`src/rtl/usb_tx_ctrl.sv`:
```
// USB full-speed transmit packet sequencer: SYNC, PID, payload, CRC16, bit stuffing
// and EOP, emitting one raw bit per CLKS_PER_BIT clocks toward the NRZI stage.
module usb_tx_ctrl #(
    parameter int CLKS_PER_BIT = 8
) (
    input  logic       clk,
    input  logic       n_rst,
    input  logic       tx_start,
    input  logic [3:0] tx_pid,
    input  logic [6:0] tx_size,
    input  logic [7:0] buf_data,
    output logic       buf_get,
    output logic       serial_out,
    output logic       enable_pts,
    output logic       send_EOP,
    output logic       tx_busy,
    output logic       tx_done
);

    // Handshakes: tx_start is a single-cycle request taken only in IDLE (no queueing);
    // buf_get is a single-cycle pop and buf_data is captured on the edge ending that cycle.
    localparam int CW = $clog2(CLKS_PER_BIT);
    localparam logic [CW-1:0] LAST_CNT = CW'(CLKS_PER_BIT - 1);
    localparam logic [7:0] SYNC_BYTE = 8'h80;

    typedef enum logic [3:0] {
        S_IDLE, S_SYNC, S_PID, S_DATA, S_CRC, S_EOP1, S_EOP2, S_EOPJ, S_DONE
    } state_t;

    state_t        state_q, state_d, adv_state;
    logic [CW-1:0] bit_cnt_q, bit_cnt_d;
    logic [3:0]    idx_q, idx_d, adv_idx;
    logic [2:0]    ones_q, ones_d;
    logic [15:0]   crc_q, crc_d;
    logic [3:0]    pid_q, pid_d;
    logic [6:0]    size_q, size_d;
    logic [6:0]    byte_cnt_q, byte_cnt_d;
    logic [7:0]    shift_q, shift_d;
    logic          pending_q, pending_d;
    logic          stuff_q, stuff_d;
    logic          serial_q, serial_d;
    logic          eop_q, eop_d;
    logic          pts_q, pts_d;
    logic          get_q, get_d;
    logic          adv_bit;

    logic       in_pkt;
    logic       boundary;
    logic       is_data;
    logic       pop_due;
    logic [7:0] pid_byte;

    function automatic logic [15:0] crc_step(input logic [15:0] c, input logic d);
        return {c[14:0], 1'b0} ^ ((c[15] ^ d) ? 16'h8005 : 16'h0000);
    endfunction

    assign in_pkt   = (state_q != S_IDLE) && (state_q != S_DONE);
    assign boundary = in_pkt && (bit_cnt_q == LAST_CNT);
    assign is_data  = (pid_q == 4'b0011) || (pid_q == 4'b1011);
    assign pid_byte = {~pid_q, pid_q};

    // Pop the next byte just after the last bit of the preceding byte starts;
    // stuffed periods repeat state/idx, so they are excluded.
    assign pop_due = pts_q && !stuff_q && (idx_q == 4'd7) &&
                     (((state_q == S_PID) && is_data && (size_q != 7'd0)) ||
                      ((state_q == S_DATA) && (byte_cnt_q < size_q)));

    always_comb begin
        state_d    = state_q;
        bit_cnt_d  = bit_cnt_q;
        idx_d      = idx_q;
        ones_d     = ones_q;
        crc_d      = crc_q;
        pid_d      = pid_q;
        size_d     = size_q;
        byte_cnt_d = byte_cnt_q;
        shift_d    = shift_q;
        pending_d  = pending_q;
        stuff_d    = stuff_q;
        serial_d   = serial_q;
        eop_d      = eop_q;
        pts_d      = 1'b0;
        get_d      = pop_due;
        adv_state  = state_q;
        adv_idx    = idx_q;
        adv_bit    = 1'b1;

        if (in_pkt) begin
            bit_cnt_d = boundary ? '0 : bit_cnt_q + CW'(1);
        end

        if (get_q) begin
            shift_d    = buf_data;
            byte_cnt_d = byte_cnt_q + 7'd1;
            pending_d  = 1'b1;
        end

        // Next data bit in sequence, from the field/index of the last data bit sent
        case (state_q)
            S_SYNC: begin
                if (idx_q == 4'd7) begin
                    adv_state = S_PID;
                    adv_idx   = 4'd0;
                    adv_bit   = pid_byte[0];
                end else begin
                    adv_idx = idx_q + 4'd1;
                    adv_bit = SYNC_BYTE[idx_q[2:0] + 3'd1];
                end
            end
            S_PID: begin
                if (idx_q == 4'd7) begin
                    adv_idx = 4'd0;
                    if (is_data && (size_q != 7'd0)) begin
                        adv_state = S_DATA;
                        adv_bit   = shift_q[0];
                    end else if (is_data) begin
                        adv_state = S_CRC;
                        adv_bit   = ~crc_q[15];
                    end else begin
                        adv_state = S_EOP1;
                    end
                end else begin
                    adv_idx = idx_q + 4'd1;
                    adv_bit = pid_byte[idx_q[2:0] + 3'd1];
                end
            end
            S_DATA: begin
                if (idx_q == 4'd7) begin
                    adv_idx = 4'd0;
                    if (pending_q) begin
                        adv_state = S_DATA;
                        adv_bit   = shift_q[0];
                    end else begin
                        adv_state = S_CRC;
                        adv_bit   = ~crc_q[15];
                    end
                end else begin
                    adv_idx = idx_q + 4'd1;
                    adv_bit = shift_q[idx_q[2:0] + 3'd1];
                end
            end
            S_CRC: begin
                if (idx_q == 4'd15) begin
                    adv_state = S_EOP1;
                    adv_idx   = 4'd0;
                end else begin
                    adv_idx = idx_q + 4'd1;
                    adv_bit = ~crc_q[4'd14 - idx_q];
                end
            end
            default: ;
        endcase

        case (state_q)
            S_IDLE: begin
                if (tx_start) begin
                    state_d    = S_SYNC;
                    bit_cnt_d  = '0;
                    idx_d      = 4'd0;
                    ones_d     = 3'd0;
                    crc_d      = 16'hFFFF;
                    pid_d      = tx_pid;
                    size_d     = tx_size;
                    byte_cnt_d = 7'd0;
                    pending_d  = 1'b0;
                    stuff_d    = 1'b0;
                    serial_d   = SYNC_BYTE[0];
                    eop_d      = 1'b0;
                    pts_d      = 1'b1;
                end
            end
            S_SYNC, S_PID, S_DATA, S_CRC: begin
                if (boundary) begin
                    pts_d = 1'b1;
                    if (ones_q == 3'd6) begin
                        stuff_d  = 1'b1;
                        serial_d = 1'b0;
                        ones_d   = 3'd0;
                    end else begin
                        stuff_d = 1'b0;
                        state_d = adv_state;
                        idx_d   = adv_idx;
                        if (adv_state == S_EOP1) begin
                            serial_d = 1'b1;
                            eop_d    = 1'b1;
                            ones_d   = 3'd0;
                        end else begin
                            serial_d = adv_bit;
                            ones_d   = adv_bit ? ones_q + 3'd1 : 3'd0;
                        end
                        if (adv_state == S_DATA) begin
                            crc_d = crc_step(crc_q, adv_bit);
                            if (adv_idx == 4'd0) begin
                                pending_d = 1'b0;
                            end
                        end
                    end
                end
            end
            S_EOP1: begin
                if (boundary) begin
                    state_d  = S_EOP2;
                    pts_d    = 1'b1;
                    serial_d = 1'b1;
                    eop_d    = 1'b1;
                end
            end
            S_EOP2: begin
                if (boundary) begin
                    state_d  = S_EOPJ;
                    pts_d    = 1'b1;
                    serial_d = 1'b1;
                    eop_d    = 1'b0;
                end
            end
            S_EOPJ: begin
                if (boundary) begin
                    state_d = S_DONE;
                end
            end
            S_DONE: state_d = S_IDLE;
            default: state_d = S_IDLE;
        endcase
    end

    always_ff @(posedge clk or negedge n_rst) begin
        if (!n_rst) begin
            state_q    <= S_IDLE;
            bit_cnt_q  <= '0;
            idx_q      <= 4'd0;
            ones_q     <= 3'd0;
            crc_q      <= 16'hFFFF;
            pid_q      <= 4'd0;
            size_q     <= 7'd0;
            byte_cnt_q <= 7'd0;
            shift_q    <= 8'd0;
            pending_q  <= 1'b0;
            stuff_q    <= 1'b0;
            serial_q   <= 1'b1;
            eop_q      <= 1'b0;
            pts_q      <= 1'b0;
            get_q      <= 1'b0;
        end else begin
            state_q    <= state_d;
            bit_cnt_q  <= bit_cnt_d;
            idx_q      <= idx_d;
            ones_q     <= ones_d;
            crc_q      <= crc_d;
            pid_q      <= pid_d;
            size_q     <= size_d;
            byte_cnt_q <= byte_cnt_d;
            shift_q    <= shift_d;
            pending_q  <= pending_d;
            stuff_q    <= stuff_d;
            serial_q   <= serial_d;
            eop_q      <= eop_d;
            pts_q      <= pts_d;
            get_q      <= get_d;
        end
    end

    assign serial_out = serial_q;
    assign send_EOP   = eop_q;
    assign enable_pts = pts_q;
    assign buf_get    = get_q;
    assign tx_busy    = in_pkt;
    assign tx_done    = (state_q == S_DONE);

endmodule
```
`config.mk`:
```
export PLATFORM = ihp-sg13g2
export DESIGN_NAME = usb_tx_ctrl
export DESIGN_NICKNAME = d
export VERILOG_FILES = /design/src/rtl/usb_tx_ctrl.sv
export SDC_FILE = /design/constraint.sdc
export NUM_CORES = 1
export LEC_CHECK = 0
export ABC_AREA = 0
export BUFFER_PORTS_ARGS = -buffer_cell sg13g2_buf_4
export CAP_MARGIN = 5
export CORE_MARGIN = 22
export CORE_UTILIZATION = 55
export DETAILED_ROUTE_END_ITERATION = 8
export PLACE_DENSITY_LB_ADDON = 0.15
export SYNTH_ARGS = -nofsm -noshare
export SYNTH_HDL_FRONTEND = slang
export SYNTH_SLANG_ARGS = --single-unit
```
`constraint.sdc`:
```
create_clock -name clk -period 3.3 [get_ports clk]
set_input_delay 0.495 -clock clk [delete_from_list [all_inputs] [get_ports clk]]
set_output_delay 0.495 -clock clk [all_outputs]
set_load 0.1 [all_outputs]
```
== Yosys cells after proc, flatten, opt, wreduce, memory -nomap -nowiden ==
Memory sizes are Yosys's and may differ from the RTL's.
Cells that the tools add are included.
Cells by class
  add/sub/neg operators: 6
  order comparisons: 3
  equality and inequality tests: 26
  bitwise operators: 5
  multiplexer cells: 80
  reduce and logical (&&, ||, !) cells: 30
Operators by type and width (number)
  16-bit 2-to-1 mux: 5
  4-bit 2-to-1 mux: 15
  3-bit 2-to-1 mux: 11
  16-bit one-hot mux with 2 select lines: 1
  1-bit 2-to-1 mux: 31
  4-bit by 3-bit == test with 1-bit output (second input constant): 6
  7-bit 2-to-1 mux: 3
  4-bit one-hot mux with 5 select lines: 1
  4-bit by 2-bit == test with 1-bit output (second input constant): 4
  2-bit != test (second input constant): 8
  4-bit one-hot mux with 2 select lines: 2
  4-bit one-hot mux with 4 select lines: 1
  16-bit bitwise XOR: 1
  4-bit == test (second input constant): 3
  3-bit by 1-bit adder with 3-bit output (second input constant): 3
  1-bit logical AND: 9
  4-bit logical NOT: 2
  1-bit one-hot mux with 4 select lines: 2
  4-bit AND reduction: 2
  4-bit nonzero test: 2
  7-bit by 1-bit adder with 7-bit output (second input constant): 1
  7-bit < comparator: 1
  7-bit AND reduction: 1
  7-bit nonzero test: 1
  other kinds (28): 34
Word-level totals
  bits in registers: 62
  memories: 1
  word-level logic and storage cells: 166
  memory bits (read-only): 8
  output and inout bits: 6
Memory list
  (name not given): words 8, bits a word 1, rd ports 1, clocked after memory_dff 0, write ports 0, line 107  | adv_bit = SYNC_BYTE[idx_q[2:0] + 3'd1];

== Depth between registers and ports, before layout ==
Gate-level depths: netlist (run 1).
  word-level depth: 13
  mapped depth: 11
  gate-level depth less buffers: 8

== Worst setup path after synthesis (run 1) ==
Ideal clock, no wire load.
  kind: reg2reg
  start: register state_q[0]
  end: register crc_q[10]
  arrival time: 1.484 ns
  data required time: 3.182 ns
  slack: 1.697 ns
  stages on the path, launching flop included: 11
  cell sequence: dfrbpq_1 buf_4 nor3_2 inv_2 nor3_2 nor2_1 a21o_1 buf_2 buf_2 a22oi_1 inv_1
Between the ends
  cells in the longest elaborated chain, start to end: 5
  elaborated cells on any way between the ends: 23
RTL lines
  start: declaration: line 30  | state_t state_q, state_d, adv_state;
  start signal: assignment: line 244  | state_q <= state_d;
  4-bit != test / 4-bit nonzero test (equally long branches): line 57  | assign in_pkt = (state_q != S_IDLE) && (state_q != S_DONE);
  1-bit logical AND (*): line 57
  net tx_busy: line 16  | output logic tx_busy,
  1-bit logical AND (*): line 58  | assign boundary = in_pkt && (bit_cnt_q == LAST_CNT);
  2-bit != test (no source line) (*)
  5-bit AND reduction (no source line) (*)
  end signal: assignment: line 248  | crc_q <= crc_d;
  end: declaration: line 34  | logic [15:0] crc_q, crc_d;
The timed path passes the listed nets; every way through them passes the cells marked *.
A chain may end at the register's enable or synchronous reset.

== Worst setup path after layout (run 1) ==
  start: register state_q[1]
  end: register crc_q[7]
Between the ends
  cells in the longest elaborated chain, start to end: 5
  elaborated cells on any way between the ends: 23
RTL lines (line)
  4-bit by 3-bit == test with 1-bit output (tied with other cells): 99, 154
  4-bit one-hot mux with 4 select lines / 1-bit logical AND (equally long branches): 99, 57
  4-bit by 2-bit == test with 1-bit output / 1-bit logical AND (equally long branches): 191, 58
  2-bit != test (no source line)
  5-bit AND reduction (no source line)
Several ways; a longest one is shown, not always the timed one.

==> reports/results.ini, run 1 <==
[place]
io_buffer_count = 27
gp_congestion = 0.500
dp_hpwl_mm = 8.61

[outcome]
violations = max-fanout violations
outcome = finished, violations left

[power]
p_leak_nw = 297
peakVddDrop_mv = 3.06
cellPowerDensity_mw_per_mm2 = 330
total_power_mw = 2.38

[setup_path]
worstPathArrival_ns = 2.34
crit_type = reg2reg
cp.required_ns = 3.52
worst_setup_path_end_kind = register
reg2reg_from = state_q[1]
cp-startpoint = state_q[1]
setup.worst_path.start_class = register
cp_max_fo = 8

[synthesis]
ys_seq_area_share_pct = 47.6
synth_fp_nets = 413
avgSynthCellArea_sq_um = 16.3
synth_cell_types = 32
yosysWarningCount = 1
yosys.area.top_type_share_pct = 47.6
syn-cell-area_sq_mm = 0.00638
ys_ff_latch = 62
synth_area_leaders = dfrbpq_1 (48%), mux2_1 (5.7%), o21ai_1 (5.5%), nand2_1 (3.6%), a22oi_1 (3.6%)
synth_cells = 391
yosysTopAreaCell = dfrbpq_1

[finish]
regArea_sq_mm = 0.00304
synthToLayoutAreaGrowth_pct = 13.1
final_common_cell = dfrbpq_1
drive_gt1_share_pct = 11.6
post-route-util_pct = 63.4
multi_input_area_sq_mm = 0.00301
fin_nets = 470
n_fill_cell = 602
n_antenna_cell = 0
mostFrequentLayoutCells = dfrbpq_1 (62), o21ai_1 (39), nand2_1 (32)

[drt]
ant_nets = 0
firstDrtPassIters = 4
drt-wirelength-per-cell_um = 25.3
drt_iter0_drc = 161
vias = 2900
drc = 0
vias_per_cell = 6.47
routed_wl_mm = 11.3

[timing]
rsz0062_at_grt = no
fmax_ghz = 0.472
drv_slew = 0
setup_viol = 0
clock_skew_ns = 0.0113
tns_ns = 0
maxSlewHeadroom_pct = 83.2
tightest_slew_ns = 0.422
post-route-period-util_pct = 64.2
fin_crit_ns = 2.12
hold_violations = 0
drv_fanout = 1

[grt]
grt_pass1_vias = 2969
grt_pass1_wl_mm = 18.4
use_metal3_pct = 10.5
metal2_usage_pct = 18.2
gr-total-overflow = 0
grt_max_degree = 17
grt_antenna_before_repair = 0
grtUsagemetal4_pct = 0
busiest_layer = Metal2
gr-usage-all-layers_pct = 6.92

[clocking]
clk_latency_ns = 0.33
numClockSinks = 62
cts_setup_buffers = 0
cts_resized = 0
holdBufCountCts = 0
clk_pin_slew_ns = 0.04
cts_tree = built
numCtsBuffers = 17
cts_root_buf = buf_4
htreeDepth = 4
clockBufferDepth = 2

[floorplan]
die_w_um = 152
start_util_pct = 56.1
pin_count = 28
die_h_um = 152
core_sq_mm = 0.0114
tap_cells = 0
die_area_sq_mm = 0.0230
rows = 28

[min_path]
hp-start = send_EOP
worstHoldPathType = reg2reg

[job]
maxCapViolCount = 0

Yosys cell counts:
library cell,count
nand3b_1,9
buf_2,9
xnor2_1,6
or3_1,4
nand2_1,32
a221oi_1,5
xor2_1,7
nor3_2,3
nand2b_1,18
nor3_1,9
a22oi_1,21
a21o_1,6
buf_1,7
buf_4,3
inv_2,1
o21ai_1,39
nor2b_1,14
nor4_1,4
inv_1,28
and3_1,2
mux2_1,20
or2_1,4
nand4_1,6
dfrbpq_1,62
nor4_2,3
mux4_1,3
nor2_1,28
nand3_1,16
and2_1,3
a21oi_1,17
or4_1,1
nand2b_2,1
metal layers:
metal / share of wire (%) / vias to the layer above / routed length, um
Metal2: 54 / 1307 / 6110
Metal3: 43 / 60 / 4850
Metal1: - / 1533 / -
Metal4: 3.2 / 0 / 363
Metal5: 0 / - / 0
final cells by class:
class / count / area share (%)
Multi-Input combinational cell: 281 / 41.7
Clock buffer: 17 / 5.43
Timing Repair Buffer: 57 / 8.44
Sequential cell: 62 / 42.1
Clock inverter: 2 / 0.151
Inverter: 29 / 2.21
flip-flops by register name (all words and copies together) (netlist names), 3 cells and up:
signal / cells
pid_q: 4
crc_q: 16
shift_q: 8
ones_q: 3
byte_cnt_q: 7
size_q: 7
state_q: 4
idx_q: 4
bit_cnt_q: 3
cell families (layout without fill, tap and decap cells):
family          after synthesis  in the layout  synth area share [%]
simple gates                157            157                  22.9
buf+inv                      48            105                  5.26
xor+xnor                     13             13                  2.96
compound gates               88             88                  13.9
flops                        62             62                  47.6
mux                          23             23                  7.48
path summary, 6_finish.rpt:
| check | slack, ns | depth (start not counted) | end |
|---|---|---|---|
| min in group asynchronous | 0.37 | 1 | crc_q[6] |
| worst max-delay path | 1.18 | 12 | crc_q[7] |
| worst min-delay path | 0.29 | 2 | send_EOP |
| max in group asynchronous | 2.16 | 4 | size_q[5] |
| worst max register to register | 1.18 | 12 | crc_q[7] |
| worst min register to register | 0.29 | 2 | send_EOP |
critical path, cell delays in order, from the launching register on:
cell,delay [ns]
dfrbpq_1,0.21
buf_1,0.14
buf_1,0.18
nor2_1,0.21
nor2_1,0.09
or3_1,0.20
nor2_1,0.13
nand2b_1,0.18
nor3_2,0.13
buf_1,0.18
buf_1,0.20
a22oi_1,0.12
inv_1,0.04
stage by stage:
stage               std cells  setup slack [ns]  hold slack [ns]  area (sq um)
finish                    448              1.18            0.285          7220
global route              448              1.02            0.298          7220
CTS                       448              1.21            0.291          7220
detailed placement        429              1.25            0.282          6820
global placement          429              1.28            0.275          6820
floorplan                 391              1.70            0.260          6380
power by group:
| part | switching [mW] | internal, mW |
|---|---|---|
| Combinational | 0.325 | 0.224 |
| Clock | 0.210 | 0.366 |
| Sequential | 0.0726 | 1.19 |
| Total | 0.607 | 1.78 |
Note: power is estimated with default switching activity, not from simulation.
==> run 2: changes to the inputs <==
- ABC_AREA: 0 -> 1
- clock period: 3.3 -> 2.1 ns (I/O delays scaled with it)
==> reports/results.ini, run 2 <==
[outcome]
outcome = finished, violations left
violations = max-fanout violations

[synthesis]
yosys.area.top_type_share_pct = 48.0
yosysTopAreaCell = dfrbpq_1
ys_ff_latch = 62
yosysWarningCount = 1
yosys-top-cells-count = nand2_1 (91), dfrbpq_1 (62), nor2_1 (57), inv_1 (52), nand3_1 (28)
synth_ff_type = dfrbpq_1
synth_area_leaders = dfrbpq_1 (48%), nand2_1 (10%), nor2_1 (6.5%), inv_1 (4.5%), nand3_1 (4.0%)
synth_cells = 444
synth_cell_types = 29
ys_seq_area_share_pct = 48.0
synth.most_common_cell = nand2_1
avgSynthCellArea_sq_um = 14.2
syn-cell-area_sq_mm = 0.00632
synth_fp_nets = 466

[timing]
setup_viol = 0
fin_crit_ns = 1.88
drv_slew = 0
clock_skew_ns = 0.00496
worst_slack_ns = 0.224
post-route-period-util_pct = 89.3
drv_fanout = 1
rsz0062_at_grt = no
tns_ns = 0
tightest_slew_ns = 0.467
fmax_ghz = 0.533
hold_violations = 0
maxSlewHeadroom_pct = 81.4

[grt]
grtUsagemetal4_pct = 0
use_metal3_pct = 10.6
metal2_usage_pct = 16.9
gr-usage-all-layers_pct = 6.69
grt_pass1_vias = 3070
busiest_layer = Metal2
grt_max_degree = 17
grt_antenna_before_repair = 0
gr-total-overflow = 0
grt_pass1_wl_mm = 17.8

[finish]
final_common_cell = nand2_1
synthToLayoutAreaGrowth_pct = 13.6
drive_gt1_share_pct = 15.8
mostFrequentLayoutCells = nand2_1 (91), dfrbpq_1 (62), nor2_1 (57)
regArea_sq_mm = 0.00304
multi_input_area_sq_mm = 0.00282
regMostFlops = crc_q
top_regs = crc_q x16, shift_q x8
fin_nets = 527
post-route-util_pct = 63.4
n_fill_cell = 598
largest_reg_flops = 16
n_antenna_cell = 0

[clocking]
numCtsBuffers = 17
numClockSinks = 62
holdBufCountCts = 0
clk_latency_ns = 0.33
clk_pin_slew_ns = 0.03
cts_setup_buffers = 0
cts_root_buf = buf_4
htreeDepth = 4
clockBufferDepth = 2
cts_resized = 0
cts_tree = built

[job]
maxCapViolCount = 0

[power]
cellPowerDensity_mw_per_mm2 = 622
p_leak_nw = 298
peakVddDrop_mv = 8.81

[floorplan]
tap_cells = 0
die_area_sq_mm = 0.0229
core_sq_mm = 0.0113
die_w_um = 151
rows = 28
pin_count = 28
die_h_um = 151
start_util_pct = 55.8

[setup_path]
cp.required_ns = 2.31
worstPathArrival_ns = 2.09
worst_setup_path_end_kind = register
cp_max_fo = 8
setup.worst_path.start_class = register
crit_type = reg2reg

[place]
gp_congestion = 0.499
dp_hpwl_mm = 8.47
io_buffer_count = 27
dp_slack_ns = 0.270

[min_path]
worstHoldPathType = in2reg

[drt]
drt_iter0_drc = 90
routed_wl_mm = 10.9
vias_per_cell = 5.85
drc = 0
drt-wirelength-per-cell_um = 21.6
vias = 2954
firstDrtPassIters = 4
ant_nets = 0

==> run 2: cell count changes in the layout (fill, tap and decap cells not counted), sizes merged, moves of 9 or more <==
cell and delta:
a22oi -13, inv +29, nand2 +82, nand2b -14, nand3 +12, nor2 +33, nor3 +9, o21ai -16
==> run 2: cells by family after synthesis <==
family / after synthesis / share of synthesized area (%)
compound gates: 55 / 8.32
xor+xnor: 5 / 1.15
buf+inv: 69 / 7.43
flops: 62 / 48.0
mux: 13 / 3.73
simple gates: 240 / 31.3
==> run 2: area by class of cell <==
| class | count | area share [%] |
|---|---|---|
| timing repair buffer | 53 | 8.08 |
| clock buffer | 17 | 5.46 |
| multi-input combinational | 313 | 39.2 |
| sequential | 62 | 42.3 |
| inverter | 58 | 4.80 |
| clock inverter | 2 | 0.152 |
==> run 2: worst max-delay path, cell delays in order, from the launching register on <==
cell,delay [ns]
dfrbpq_1,0.23
nor2_2,0.14
inv_2,0.07
nor2_2,0.13
inv_2,0.05
o21ai_1,0.04
buf_1,0.24
inv_8,0.05
o21ai_1,0.22
nor2_2,0.13
nand2_2,0.08
buf_1,0.24
nand2_2,0.10
nand2_2,0.04
==> run 2: per-stage QoR <==
step / area [sq um] / power (mW) / cells / hold slack, ns
after floorplan: 6320 / 3.24 / 444 / 0.270
after global placement: 6780 / 3.54 / 486 / 0.277
after detailed placement: 6780 / 3.57 / 486 / 0.279
after CTS: 7180 / 4.49 / 505 / 0.134
after global routing: 7180 / 4.72 / 505 / 0.108
final: 7180 / 4.47 / 505 / 0.145
==> run 2: routing by layer <==
layer   vias to the layer above  routed length [um]
Metal1                     1589                   -
Metal2                     1323                5880
Metal3                       42                4800
Metal4                        0                 229
Metal5                        -                   0
==> run 2: final timing paths <==
check                      startpoint        end  slack, ns  cells past startpoint
max reg2reg                state_q[1]  crc_q[12]       0.22                     13
max                        state_q[1]  crc_q[12]       0.22                     13
min in group asynchronous       n_rst  pending_q       0.36                      2
min reg2reg                  send_EOP   send_EOP       0.28                      2
min                        tx_size[1]  size_q[1]       0.14                      3
max in group asynchronous       n_rst   pid_q[2]       1.37                      3
==> run 2: report_power, final <==
part | total [mW] | internal [mW] | switching, mW
sequential | 2.16 | 2.02 | 0.136
clock | 0.906 | 0.576 | 0.330
combinational | 1.40 | 0.496 | 0.906
total | 4.47 | 3.10 | 1.37
